===== src/rtl/cpu_ctrl_pkg.sv =====
// cpu_ctrl_pkg: shared states, opcodes, IR field positions and opcode classifiers
package cpu_ctrl_pkg;
  typedef enum logic [3:0] {
    S_IDLE, S_T0, S_T1, S_T2, S_T3, S_T4, S_T5, S_T6, S_HALT
  } state_t;
  localparam logic [4:0] OP_ADD  = 5'b00011;
  localparam logic [4:0] OP_SUB  = 5'b00100;
  localparam logic [4:0] OP_SHR  = 5'b00101;
  localparam logic [4:0] OP_SHL  = 5'b00111;
  localparam logic [4:0] OP_ROR  = 5'b01000;
  localparam logic [4:0] OP_ROL  = 5'b01001;
  localparam logic [4:0] OP_AND  = 5'b01010;
  localparam logic [4:0] OP_OR   = 5'b01011;
  localparam logic [4:0] OP_MUL  = 5'b01111;
  localparam logic [4:0] OP_DIV  = 5'b10000;
  localparam logic [4:0] OP_NOP  = 5'b11010;
  localparam logic [4:0] OP_HALT = 5'b11011;
  localparam int OP_HI = 31;
  localparam int OP_LO = 27;
  localparam int RA_HI = 26;
  localparam int RA_LO = 23;
  localparam int RB_HI = 22;
  localparam int RB_LO = 19;
  localparam int RC_HI = 18;
  localparam int RC_LO = 15;
  function automatic logic is_muldiv(input logic [4:0] op);
    return op == OP_MUL || op == OP_DIV;
  endfunction
  function automatic logic is_alu(input logic [4:0] op);
    return op inside {OP_ADD, OP_SUB, OP_SHR, OP_SHL, OP_ROR, OP_ROL, OP_AND, OP_OR} || is_muldiv(op);
  endfunction
endpackage


===== src/rtl/reg_sel_decoder.sv =====
// reg_sel_decoder: 4-bit register field to one-hot select with enable
module reg_sel_decoder #(
  parameter int NREGS = 16
) (
  input  logic [3:0]       sel,
  input  logic             en,
  output logic [NREGS-1:0] onehot
);
  assign onehot = en ? ((NREGS)'(1) << sel) : '0;
endmodule


===== src/rtl/alu_instr_sequencer.sv =====
// alu_instr_sequencer: Moore control FSM for fetch and register-to-register ALU execution
module alu_instr_sequencer
  import cpu_ctrl_pkg::*;
#(
  parameter int NREGS = 16
) (
  input  logic             Clock,
  input  logic             Clear,
  input  logic             Run,
  input  logic [31:0]      IR,
  output logic             PCout,
  output logic             MARin,
  output logic             IncPC,
  output logic             PCin,
  output logic             Read,
  output logic             MDRin,
  output logic             MDRout,
  output logic             IRin,
  output logic             Yin,
  output logic             ZLowIn,
  output logic             ZHighIn,
  output logic             Zlowout,
  output logic             ZHighout,
  output logic             HIin,
  output logic             LOin,
  output logic [NREGS-1:0] Rin,
  output logic [NREGS-1:0] Rout,
  output logic [4:0]       alu_op,
  output logic             Halted,
  output logic             Busy
);
  state_t state, nxt, eoi;
  logic [4:0] op;
  logic [3:0] ra, rb, rc;
  logic md, unused_ir;
  logic [NREGS-1:0] rin_d, rout_d;
  assign op = IR[OP_HI:OP_LO];
  assign ra = IR[RA_HI:RA_LO];
  assign rb = IR[RB_HI:RB_LO];
  assign rc = IR[RC_HI:RC_LO];
  assign unused_ir = ^IR[RC_LO-1:0];
  assign md = is_muldiv(op);
  assign eoi = Run ? S_T0 : S_IDLE;
  // next-state decode; Run only matters in IDLE and at end of instruction
  always_comb begin
    nxt = S_IDLE;
    case (state)
      S_IDLE: nxt = Run ? S_T0 : S_IDLE;
      S_T0:   nxt = S_T1;
      S_T1:   nxt = S_T2;
      S_T2:   nxt = S_T3;
      S_T3:   nxt = is_alu(op) ? S_T4 : (op == OP_HALT ? S_HALT : eoi);
      S_T4:   nxt = S_T5;
      S_T5:   nxt = md ? S_T6 : eoi;
      S_T6:   nxt = eoi;
      S_HALT: nxt = S_HALT;
      default: nxt = S_IDLE;
    endcase
  end
  reg_sel_decoder #(.NREGS(NREGS)) u_rin (
    .sel(ra),
    .en(nxt == S_T5 && !md),
    .onehot(rin_d)
  );
  reg_sel_decoder #(.NREGS(NREGS)) u_rout (
    .sel(nxt == S_T3 ? rb : rc),
    .en(nxt == S_T3 || nxt == S_T4),
    .onehot(rout_d)
  );
  // state register plus strobes decoded from the next state, so each is high for its whole state
  always_ff @(posedge Clock or negedge Clear) begin
    if (!Clear) begin
      state    <= S_IDLE;
      PCout    <= 1'b0;
      MARin    <= 1'b0;
      IncPC    <= 1'b0;
      PCin     <= 1'b0;
      Read     <= 1'b0;
      MDRin    <= 1'b0;
      MDRout   <= 1'b0;
      IRin     <= 1'b0;
      Yin      <= 1'b0;
      ZLowIn   <= 1'b0;
      ZHighIn  <= 1'b0;
      Zlowout  <= 1'b0;
      ZHighout <= 1'b0;
      HIin     <= 1'b0;
      LOin     <= 1'b0;
      Rin      <= '0;
      Rout     <= '0;
      alu_op   <= '0;
      Halted   <= 1'b0;
      Busy     <= 1'b0;
    end else begin
      state    <= nxt;
      PCout    <= nxt == S_T0;
      MARin    <= nxt == S_T0;
      IncPC    <= nxt == S_T0;
      PCin     <= nxt == S_T1;
      Read     <= nxt == S_T1;
      MDRin    <= nxt == S_T1;
      MDRout   <= nxt == S_T2;
      IRin     <= nxt == S_T2;
      Yin      <= nxt == S_T3;
      ZLowIn   <= nxt == S_T0 || nxt == S_T4;
      ZHighIn  <= nxt == S_T4 && md;
      Zlowout  <= nxt == S_T1 || nxt == S_T5;
      ZHighout <= nxt == S_T6;
      HIin     <= nxt == S_T6;
      LOin     <= nxt == S_T5 && md;
      Rin      <= rin_d;
      Rout     <= rout_d;
      alu_op   <= nxt == S_T4 ? op : 5'd0;
      Halted   <= nxt == S_HALT;
      Busy     <= nxt != S_IDLE && nxt != S_HALT;
    end
  end
endmodule


===== config.mk =====
export PLATFORM = ihp-sg13g2
export DESIGN_NAME = alu_instr_sequencer
export DESIGN_NICKNAME = d
export VERILOG_FILES = /design/src/rtl/cpu_ctrl_pkg.sv /design/src/rtl/reg_sel_decoder.sv /design/src/rtl/alu_instr_sequencer.sv
export SDC_FILE = /design/constraint.sdc
export NUM_CORES = 1
export LEC_CHECK = 0
export ABC_AREA = 1
export BUFFER_PORTS_ARGS = -buffer_cell sg13g2_buf_2
export CAP_MARGIN = 20
export CORE_UTILIZATION = 43
export CTS_CLUSTER_SIZE = 5
export DETAILED_ROUTE_END_ITERATION = 16
export PLACE_DENSITY = 0.75
export SETUP_SLACK_MARGIN = 0.02
export SLEW_MARGIN = 10
export SYNTH_ARGS = -nofsm -noshare
export SYNTH_HDL_FRONTEND = slang
export SYNTH_SLANG_ARGS = --single-unit

===== constraint.sdc =====
create_clock -name Clock -period 1.05 [get_ports Clock]
set_input_delay 0.21 -clock Clock [delete_from_list [all_inputs] [get_ports Clock]]
set_output_delay 0.21 -clock Clock [all_outputs]
set_load 0.01 [all_outputs]

Yosys cells after proc, flatten, opt, wreduce, memory -nomap -nowiden

Cells that the tools add are included.
Widths: inputs -> output; s select.

Register bits: 52
Input bits: 35
Output and inout bits: 54
Word-level logic and storage cells: 68

Equal/unequal tests: 28
Shifts and indexed selects: 2
Mux-type cells: 9
Reductions and logical operators: 14

Operators with widths:

| operator             | count |
|---|---|
| $eq 4x3->1 const B   | 8 |
| $mux 16              | 2 |
| $pmux 4 s8           | 1 |
| $shl 1x4->16 const A | 2 |
| $eq 5x4->1 const B   | 5 |
| $eq 4x2->1 const B   | 4 |
| $eq 5x3->1 const B   | 3 |
| $mux 4               | 3 |
| $eq 5x5->1 const B   | 2 |
| $eq 4x1->1 const B   | 2 |
| $eq 4x4->1 const B   | 2 |
| $reduce_bool 8->1    | 1 |
| $eq 5x2->1 const B   | 1 |
| $logic_or 1x1->1     | 5 |
| $mux 5               | 1 |
| $logic_and 1x1->1    | 4 |
| $logic_not 4->1      | 1 |
| $ne 4x4->1 const B   | 1 |
| $reduce_bool 4->1    | 1 |
| $mux 3               | 1 |
| $reduce_or 2->1      | 1 |
| $logic_not 1->1      | 1 |
| $mux 1               | 1 |

Longest topological paths before layout

Gate-level depths: netlist of run 1.

Word-level depth: 9
Depth in mapped cells: 10

Cells and area by module

Synthesis of run 1 repeated with hierarchy kept, for this count alone.

Cell total of the unflattened synthesis: 206
Area, all modules: 3,815.7 um^2

By module, submodules not included:

| module              | instances | cells each | area an instance (um^2) | seq. area each (um^2) |
|---|---|---|---|---|
| alu_instr_sequencer | 1         | 140        | 3,296.8                 | 2,498.4 |
| reg_sel_decoder     | 2         | 33         | 259.5                   | 0.0 |

Least setup slack after synthesis of run 1

OpenSTA, ideal clock, no wires.

Path kind: flip-flop to flip-flop
Start: register, netlist name Halted
End: register Rout[0]
Setup time: 0.134 ns
Arrival time: 0.848 ns
Path slack: 0.068 ns
Cell stages (with the launch flop): 7
Buffers on the path: 1
Period minus slack after synthesis: 0.982 ns
Path through: dfrbpq_1 > nor2_2 > nand3_1 > buf_4 > o21ai_1 > nand3_1 > nor3_1

RTL lines:

| item                   | line                       | RTL |
|---|---|---|
| end signal: assignment | alu_instr_sequencer.sv:112 | `Rout <= rout_d;` |
| end: declaration       | alu_instr_sequencer.sv:27  | `output logic [NREGS-1:0] Rout,` |

==> impl_metrics.yaml, run 1 <==
timing:
  fmax_mhz: 838
  hold_viol_final: 0
  rsz0062_at_grt: "true"
  worst_slew_pin_slew_ns: 0.248
  final.setup.tns_ns: -2.81
  clock_skew_ns: 0.00949
  fin_ws_ns: -0.144
  timing.slew.headroom: 0.901
  setup_violations: 38
  drv_fanout: 0
  final_max_slew_viol_count: 0
  period_needed_ns: 1.19
  post-route-period-util: 1.14
  fin_hold_ws_ns: 0.134
power:
  p_int_mw: 3.79
  p_seq_frac: 0.605
  leakagePower_nw: 223
  powerDensity_mw_per_mm2: 913
  clkPwrFrac: 0.150
  power_frac_comb: 0.245
  p_sw_mw: 1.16
  finalPower_mw: 4.94
  swShare: 0.234
  ir_drop_mv: 6.09
final_layout:
  area.growth.synth_to_final_pct: 44.3
  drive_above_1_share: 0.491
  nets: 366
  antenna_cells: 0
  nFillCells: 434
worst_setup_path:
  path_class: "reg2reg"
  crit_start: "Halted"
  reg2reg_depth: 7
  cpPeakStageDelay_ns: 0.21
  crit_arrival_ns: 1.29
  critPathLaunchType: "register"
  critPathMostFrequentCell: "nand3_1"
  slowest_stage: "dfrbpq_2"
  path_max_fanout: 5
  r2r_start: "Halted"
  cp_cell_sequence: "nor2_2 > nand3_1 > buf_2 > o21ai_1 > nand3_1 > buf_4 > nor3_2"
  crit_required_ns: 1.15
  cp-end-kind: "register"
clocking:
  cts.sinks: 51
  cts_buffers: 9
  clkTransAtPathRegs_ns: 0.05
  clock_latency_ns: 0.23
  h-tree-depth: 3
  root_buffer: "buf_4"
  postCtsHoldBufs: 0
  cts_tree: "built"
  clk_path_buf_depth: 2
synthesis:
  yosysUniqueCellTypes: 23
  synth_nets: 220
  synth_xor_area_frac: 0
  synthMostInstantiatedCell: "dfrbpq_1"
  synth_comb_area_leader: "simple AND/OR/NAND/NOR gates"
  ys_top_cells_by_count: "dfrbpq_1 (51), inv_1 (21), nor3_1 (17), nand3_1 (14), nand2_1 (10)"
  synth_area_leaders: "dfrbpq_1 (67%), nor4_2 (4.6%), nor3_1 (4.1%)"
  synth_compound_area_frac: 0.0218
  synth_top_cell_by_area: "dfrbpq_1"
  synth_flop_cell: "dfrbpq_1"
  synthCells: 185
  netlist.area_leader.share: 0.666
  synth-simple-area-share: 0.243
  yosysWarningCount: 1
  synthMuxAreaShare: 0
  synth_area_mm2: 0.00375
  synth-seq-cells: 51
  synth-seq-area-share: 0.666
  syn_avg_cell_area_um2: 20.3
hold_path:
  worstHoldPathType: "in2reg"
  worst_hold_path.num_cells: 2
  hold_path_startpoint: "IR[23]"
status:
  violations: "negative setup slack"
  status: "finished, violations left"
die:
  die_h_um: 128
  floorplan.initialDensity: 0.444
  fp-row-count: 24
  n_tap_cell: 0
  dieArea_mm2: 0.0165
  core_mm2: 0.00845
  die_w_um: 128
  boundaryPins: 89
run:
  drv_cap: 0
detailed_routing:
  wl_um: 8200
  viasPerCell: 5.32
  antenna_left: 0
  vias: 1778
  drt_first_iter_violations: 94
  dr.pass1.iters: 4
  wl_per_cell_um: 24.5
  remaining_drc_errors: 0
grt:
  grt_overflow_total: 0
  grt_pass1_wl_um: 12100
  grt_max_degree: 9
  gr-usage-all-layers: 0.0680
  antenna_found_initial: 0
  grt_pass1_vias: 1786
placement:
  io_buffer_count: 73
  gp_congestion: 0.497
  hpwl_um: 5820
-- cells in the final DEF, fill, tap and decap left out --
master    netlist  routed
buf_2           2      80
buf_1           9      56
dfrbpq_1       51      47
inv_1          21      24
nor3_2          1      18
nor4_2          8      16
buf_4           2      15
nand3_1        14      14
nor2_2          4       8
nand2_1        10       8
nand2_2         4       6
o21ai_1         6       6
buf_8           0       6
nor2_1          9       5
dfrbpq_2        0       4
inv_2           3       4
nor2b_1         4       3
a21oi_1         3       3
nand2b_1        3       3
nand2b_2        3       3
nor2b_2         1       2
inv_4           1       1
inv_8           0       1
or2_1           1       1
-- layout make-up --
| cell class | instances | area (um^2) | share of cell area |
|---|---|---|---|
| clock buffers | 9 | 131 | 0.0241 |
| clock inverters | 5 | 27.2 | 0.00503 |
| inverters | 25 | 161 | 0.0298 |
| multi-input cells | 96 | 1230 | 0.227 |
| flip-flops and latches | 51 | 2510 | 0.463 |
| repair buffers | 148 | 1360 | 0.251 |
-- per-layer routing --
metal,up-vias,track usage,wire (um)
Metal4,0,0,174
Metal3,34,0.0932,3300
Metal1,941,-,-
Metal2,803,0.190,4720
Metal5,-,0,0
-- logic make-up (layout without fill, tap and decap cells) --
family | Yosys count | after routing
AOI/OAI and AO/OA | 9 | 9
buffers and inverters | 38 | 187
DFF | 51 | 51
and+or+nand+nor | 87 | 87
-- per-stage QoR --
| stage | instances | util | area, um^2 | worst slack [ns] |
|---|---|---|---|---|
| CTS | 325 | 0.623 | 5260 | -0.0891 |
| global placement | 298 | 0.563 | 4760 | -0.0938 |
| detailed placement | 298 | 0.563 | 4760 | -0.184 |
| floorplan | 185 | - | 3750 | 0.0684 |
| global route | 334 | 0.641 | 5420 | -0.250 |
| finish | 334 | 0.641 | 5420 | -0.144 |
-- registers in the layout, indices dropped and copies added (netlist names) --
register / count
MDRin: 1
MDRout: 1
IncPC: 1
Busy: 1
alu_op: 5
LOin: 1
ZLowIn: 1
Zlowout: 1
state: 3
Yin: 1
ZHighIn: 1
Rin: 16
Rout: 16
Halted: 1
HIin: 1
-- worst paths after layout --
kind	slack, ns	to
max	-0.14	Rout[4]
min	0.13	Rin[2]
max reg2reg	-0.14	Rout[4]
min reg2reg	0.35	MDRin
max in group asynchronous	0.52	Rout[1]
min in group asynchronous	0.17	alu_op[0]
-- worst max-delay path: cells and delay by family, from the launching register on --
| family | cells | cell delay (ns) |
|---|---|---|
| AO/OA/AOI/OAI | 1 | 0.18 |
| buffers and inverters | 2 | 0.27 |
| flip-flops | 1 | 0.21 |
| AND/OR/NAND/NOR | 4 | 0.40 |
-- timing repair --
action	CTS	global route
setup buffers	13	9
gates resized for setup	36	14
hold endpoints to repair	0	0
endpoints found under the setup margin	37	41
pin swaps	17	16
-- power groups by stage --
stage	registers (mW)	logic, mW	clock network, mW
final	2.99	1.21	0.742
after global routing	3.00	1.33	0.844
after CTS	2.99	1.10	0.767
after detailed placement	3.01	0.941	0
after global placement	3.01	0.916	0
after floorplan	3.04	0.460	0
No activity file was read; power rests on OpenSTA's default activity.
==> run 2, diff against run 1 <==
==> constraint.sdc (replaced) <==
create_clock -name Clock -period 1.1 [get_ports Clock]
set_input_delay 0.22 -clock Clock [delete_from_list [all_inputs] [get_ports Clock]]
set_output_delay 0.22 -clock Clock [all_outputs]
set_load 0.01 [all_outputs]
==> impl_metrics.yaml, run 2 (synthesis gave the netlist of run 1 again) <==
status:
  status: "finished, violations left"
  violations: "negative setup slack"
worst_setup_path:
  cpPeakStageDelay_ns: 0.21
  cp-end-kind: "register"
  reg2reg_slack_ns: -0.07
  critPathLaunchType: "register"
  critPathMostFrequentCell: "nand3_1"
  path_class: "reg2reg"
  path_max_fanout: 5
  crit_required_ns: 1.20
  crit_start: "Halted"
  slowest_stage: "dfrbpq_2"
  crit_arrival_ns: 1.27
  crit_end: "Rout[9]"
  reg2reg_depth: 7
  timing.rr.end: "Rout[9]"
  cp_cell_sequence: "nor2_2 > nand3_1 > buf_2 > o21ai_1 > nand3_1 > buf_4 > nor3_1"
  r2r_start: "Halted"
placement:
  dpl_cell_area_mm2: 0.00469
  dp_cells: 290
  hpwl_um: 5490
  io_buffer_count: 73
  gp_congestion: 0.496
grt:
  grt_overflow_total: 0
  gr-usage-all-layers: 0.0618
  grt_pass1_wl_um: 11000
  grt_max_degree: 9
  grt_pass1_vias: 1711
  antenna_found_initial: 0
power:
  ir_drop_mv: 8.48
  powerDensity_mw_per_mm2: 878
  leakagePower_nw: 233
detailed_routing:
  viasPerCell: 5.17
  wl_per_cell_um: 22.6
  drt_first_iter_violations: 52
  vias: 1659
  wl_um: 7260
  dr.pass1.iters: 4
  remaining_drc_errors: 0
  antenna_left: 0
die:
  floorplan.initialDensity: 0.444
  die_h_um: 128
  dieArea_mm2: 0.0165
  die_w_um: 128
  boundaryPins: 89
  n_tap_cell: 0
  core_mm2: 0.00845
  fp-row-count: 24
final_layout:
  drive_above_1_share: 0.477
  nets: 353
  final_common_cell: "buf_2"
  area.growth.synth_to_final_pct: 40.5
  reg_top3: "Rin x16, Rout x16, alu_op x5"
  regArea_mm2: 0.00251
  multiInputGateArea_mm2: 0.00119
  final_cell_mix: "buf_2 (77), dfrbpq_1 (47), buf_1 (46), inv_1 (25), nor4_2 (16)"
  finalInstanceArea_mm2: 0.00527
  fin_cells: 321
  antenna_cells: 0
  nFillCells: 424
timing:
  setup_violations: 18
  timing.slew.headroom: 0.906
  hold_viol_final: 0
  fin_ws_ns: -0.0743
  period_needed_ns: 1.17
  rsz0062_at_grt: "true"
  drv_fanout: 0
  final.setup.tns_ns: -0.872
  clock_skew_ns: 0.00531
  post-route-period-util: 1.07
  final_max_slew_viol_count: 0
  worst_slew_pin_slew_ns: 0.237
  fmax_mhz: 852
run:
  drv_cap: 0
hold_path:
  worstHoldPathType: "in2reg"
  worst_hold_path.num_cells: 2
clocking:
  h-tree-depth: 3
  clkTransAtPathRegs_ns: 0.05
  cts_buffers: 9
  clock_latency_ns: 0.23
  cts_tree: "built"
  cts.sinks: 51
  postCtsHoldBufs: 0
  root_buffer: "buf_4"
  clk_path_buf_depth: 2
==> run 2: cell types whose count changed in the layout (fill, tap and decap cells not counted), sizes merged <==
| cell | before | now |
|---|---|---|
| buf | 157 | 144 |
==> run 2: final cells by class <==
type,count,share of cell area
clock buffers,9,0.0248
clock inverters,5,0.00516
inverters,25,0.0303
multi-input cells,96,0.225
flip-flops and latches,51,0.475
repair buffers,135,0.239
==> run 2: worst min-delay path by stage <==
stage / startpoint / endpoint / slack [ns]
2_1_floorplan: state[2] / MDRin / 0.28
3_3_place_gp: Halted / Zlowout / 0.38
3_5_place_dp: IR[23] / Rin[0] / 0.38
4_1_cts: IR[23] / Rin[2] / 0.13
5_1_grt: IR[23] / Rin[0] / 0.13
6_report: IR[23] / Rin[2] / 0.14
==> run 2: power breakdown <==
| part | total [mW] | internal [mW] | switching [mW] |
|---|---|---|---|
| logic | 1.08 | 0.486 | 0.592 |
| clock network | 0.695 | 0.315 | 0.381 |
| registers | 2.85 | 2.79 | 0.0649 |
==> run 2: routing by layer <==
layer   GRT usage  wire (um)  share of wire
Metal5          0          0              0
Metal2      0.167       4140           0.57
Metal4          0         35         0.0048
Metal3     0.0899       3080           0.42
==> run 2: repair_timing <==
| item | 4_1_cts | 5_1_grt |
|---|---|---|
| gates resized for setup | 25 | 14 |
| setup endpoints to repair | 33 | 40 |
| pin swaps | 13 | 13 |
| setup buffers | 12 | 5 |
==> run 2: worst max-delay path, delay by kind of cell, from the launching register on <==
kind | cells | cell delay, ns
simple gates | 4 | 0.40
buf+inv | 2 | 0.24
flops | 1 | 0.21
compound gates | 1 | 0.18
==> run 2: metrics by stage <==
stage	setup slack [ns]	hold slack (ns)	power, mW	util
after floorplan	0.118	0.280	3.34	-
after global placement	-0.0558	0.376	3.73	0.555
after detailed placement	-0.124	0.384	3.75	0.555
after CTS	-0.0424	0.131	4.55	0.607
after global routing	-0.185	0.126	4.84	0.624
final	-0.0743	0.139	4.63	0.624
==> run 3, diff against run 2 <==
--- a/config.mk
+++ b/config.mk
@@ -11,6 +11,7 @@
 export CORE_UTILIZATION = 43
 export CTS_CLUSTER_SIZE = 5
 export DETAILED_ROUTE_END_ITERATION = 16
+export MAX_ROUTING_LAYER = Metal4
 export PLACE_DENSITY = 0.75
 export SETUP_SLACK_MARGIN = 0.02
 export SLEW_MARGIN = 10
==> impl_metrics.yaml, run 3 (synthesis gave the netlist of run 1 again) <==
status:
  status: "finished, violations left"
  violations: "negative setup slack"
die:
  dieArea_mm2: 0.0165
  core_mm2: 0.00845
  boundaryPins: 89
  n_tap_cell: 0
  die_w_um: 128
  die_h_um: 128
  fp-row-count: 24
  floorplan.initialDensity: 0.444
worst_setup_path:
  path_class: "reg2reg"
  path_max_fanout: 5
  reg2reg_slack_ns: -0.07
  critPathLaunchType: "register"
  crit_required_ns: 1.20
  reg2reg_depth: 9
  timing.rr.end: "Rout[7]"
  crit_arrival_ns: 1.27
  r2r_start: "Halted"
  cp-end-kind: "register"
detailed_routing:
  wl_um: 7240
  wl_per_cell_um: 22.6
  drt_first_iter_violations: 48
  vias: 1649
  dr.pass1.iters: 4
  viasPerCell: 5.14
  remaining_drc_errors: 0
  antenna_left: 0
hold_path:
  worst_hold_path.num_cells: 2
  hold_path_startpoint: "IR[23]"
  worstHoldPathType: "in2reg"
  hold_end: "Rin[2]"
timing:
  clock_skew_ns: 0.00655
  hold_viol_final: 0
  final_max_slew_viol_count: 0
  fin_ws_ns: -0.0714
  drv_fanout: 0
  rsz0062_at_grt: "true"
  period_needed_ns: 1.17
  fmax_mhz: 854
  setup_violations: 18
  post-route-period-util: 1.06
  worst_slew_pin_slew_ns: 0.237
  timing.slew.headroom: 0.906
final_layout:
  nFillCells: 424
  final_cell_mix: "buf_2 (77), dfrbpq_1 (47), buf_1 (46), inv_1 (25), nor4_2 (16)"
  reg_top3: "Rin x16, Rout x16, alu_op x5"
  multiInputGateArea_mm2: 0.00119
  finalInstanceArea_mm2: 0.00527
  final_util: 0.624
  nets: 353
  fin_cells: 321
  antenna_cells: 0
  drive_above_1_share: 0.477
  final_common_cell: "buf_2"
  area.growth.synth_to_final_pct: 40.5
  regArea_mm2: 0.00251
power:
  powerDensity_mw_per_mm2: 877
  swShare: 0.224
  power_frac_comb: 0.232
  p_int_mw: 3.59
  p_sw_mw: 1.04
  clkPwrFrac: 0.150
  ir_drop_mv: 8.48
  p_seq_frac: 0.617
  leakagePower_nw: 233
grt:
  grt_max_degree: 9
  grt_pass1_vias: 1731
  gr-usage-all-layers: 0.0859
  antenna_found_initial: 0
  grt_pass1_wl_um: 11000
  grt_overflow_total: 0
run:
  drv_cap: 0
clocking:
  clk_path_buf_depth: 2
  cts_tree: "built"
  cts.sinks: 51
  cts_buffers: 9
  clkTransAtPathRegs_ns: 0.05
  root_buffer: "buf_4"
  h-tree-depth: 3
  clock_latency_ns: 0.23
placement:
  io_buffer_count: 73
  dpl_cell_area_mm2: 0.00469
  dp_cells: 290
  hpwl_um: 5490
  gp_congestion: 0.615
[run 3: how the worst max path moves through the flow]
stage / startpoint / to / slack, ns / cells past startpoint
floorplan: Halted / Rout[0] / 0.12 / 6
global placement: state[2] / Rout[8] / -0.06 / 6
detailed placement: state[2] / Rout[5] / -0.12 / 6
CTS: state[2] / Rout[5] / -0.04 / 7
global route: state[2] / Rout[7] / -0.19 / 9
finish: Halted / Rout[7] / -0.07 / 9
[run 3: final cells by class]
| type | instances | area share |
|---|---|---|
| sequential | 51 | 0.475 |
| timing repair buffer | 135 | 0.239 |
| multi-input combinational | 96 | 0.225 |
| inverter | 25 | 0.0303 |
| clock buffer | 9 | 0.0248 |
| clock inverter | 5 | 0.00516 |
[run 3: timing repair]
item / CTS / global route
endpoints found under the setup margin: 33 / 40
pin swaps: 13 / 13
setup buffers: 12 / 5
hold buffers: 0 / 0
resized for setup: 25 / 14
[run 3: metrics by stage]
step           TNS (ns)  hold WS, ns  setup WS, ns  power (mW)
2_1_floorplan         0        0.280         0.118        3.34
3_3_place_gp     -0.554        0.376       -0.0558        3.73
3_5_place_dp      -1.51        0.384        -0.124        3.75
4_1_cts          -0.333        0.131       -0.0424        4.55
5_1_grt           -3.97        0.126        -0.185        4.84
6_report         -0.860        0.140       -0.0714        4.62
[run 3: per-layer routing]
layer	wire length [um]	part of all wire	vias to the layer above	global-route usage
Metal1	-	-	916	-
Metal2	4050	0.56	713	0.165
Metal3	3080	0.42	20	0.0899
Metal4	110	0.015	0	0.00173
Metal5	0	0	-	-
[run 3: critical path: stages, from the launching register on]
cell      delay, ns
dfrbpq_2       0.21
nor2_2         0.07
nand3_1        0.11
buf_2          0.13
nand2b_2       0.03
o21ai_1        0.10
inv_1          0.08
nand3_1        0.11
buf_4          0.12
nor3_1         0.08
[run 3: power by group through the flow]
stage / Combinational, mW / Sequential (mW) / Clock (mW)
floorplan: 0.439 / 2.90 / 0
global placement: 0.856 / 2.87 / 0
detailed placement: 0.875 / 2.88 / 0
CTS: 0.985 / 2.85 / 0.718
global route: 1.20 / 2.86 / 0.786
finish: 1.07 / 2.85 / 0.696
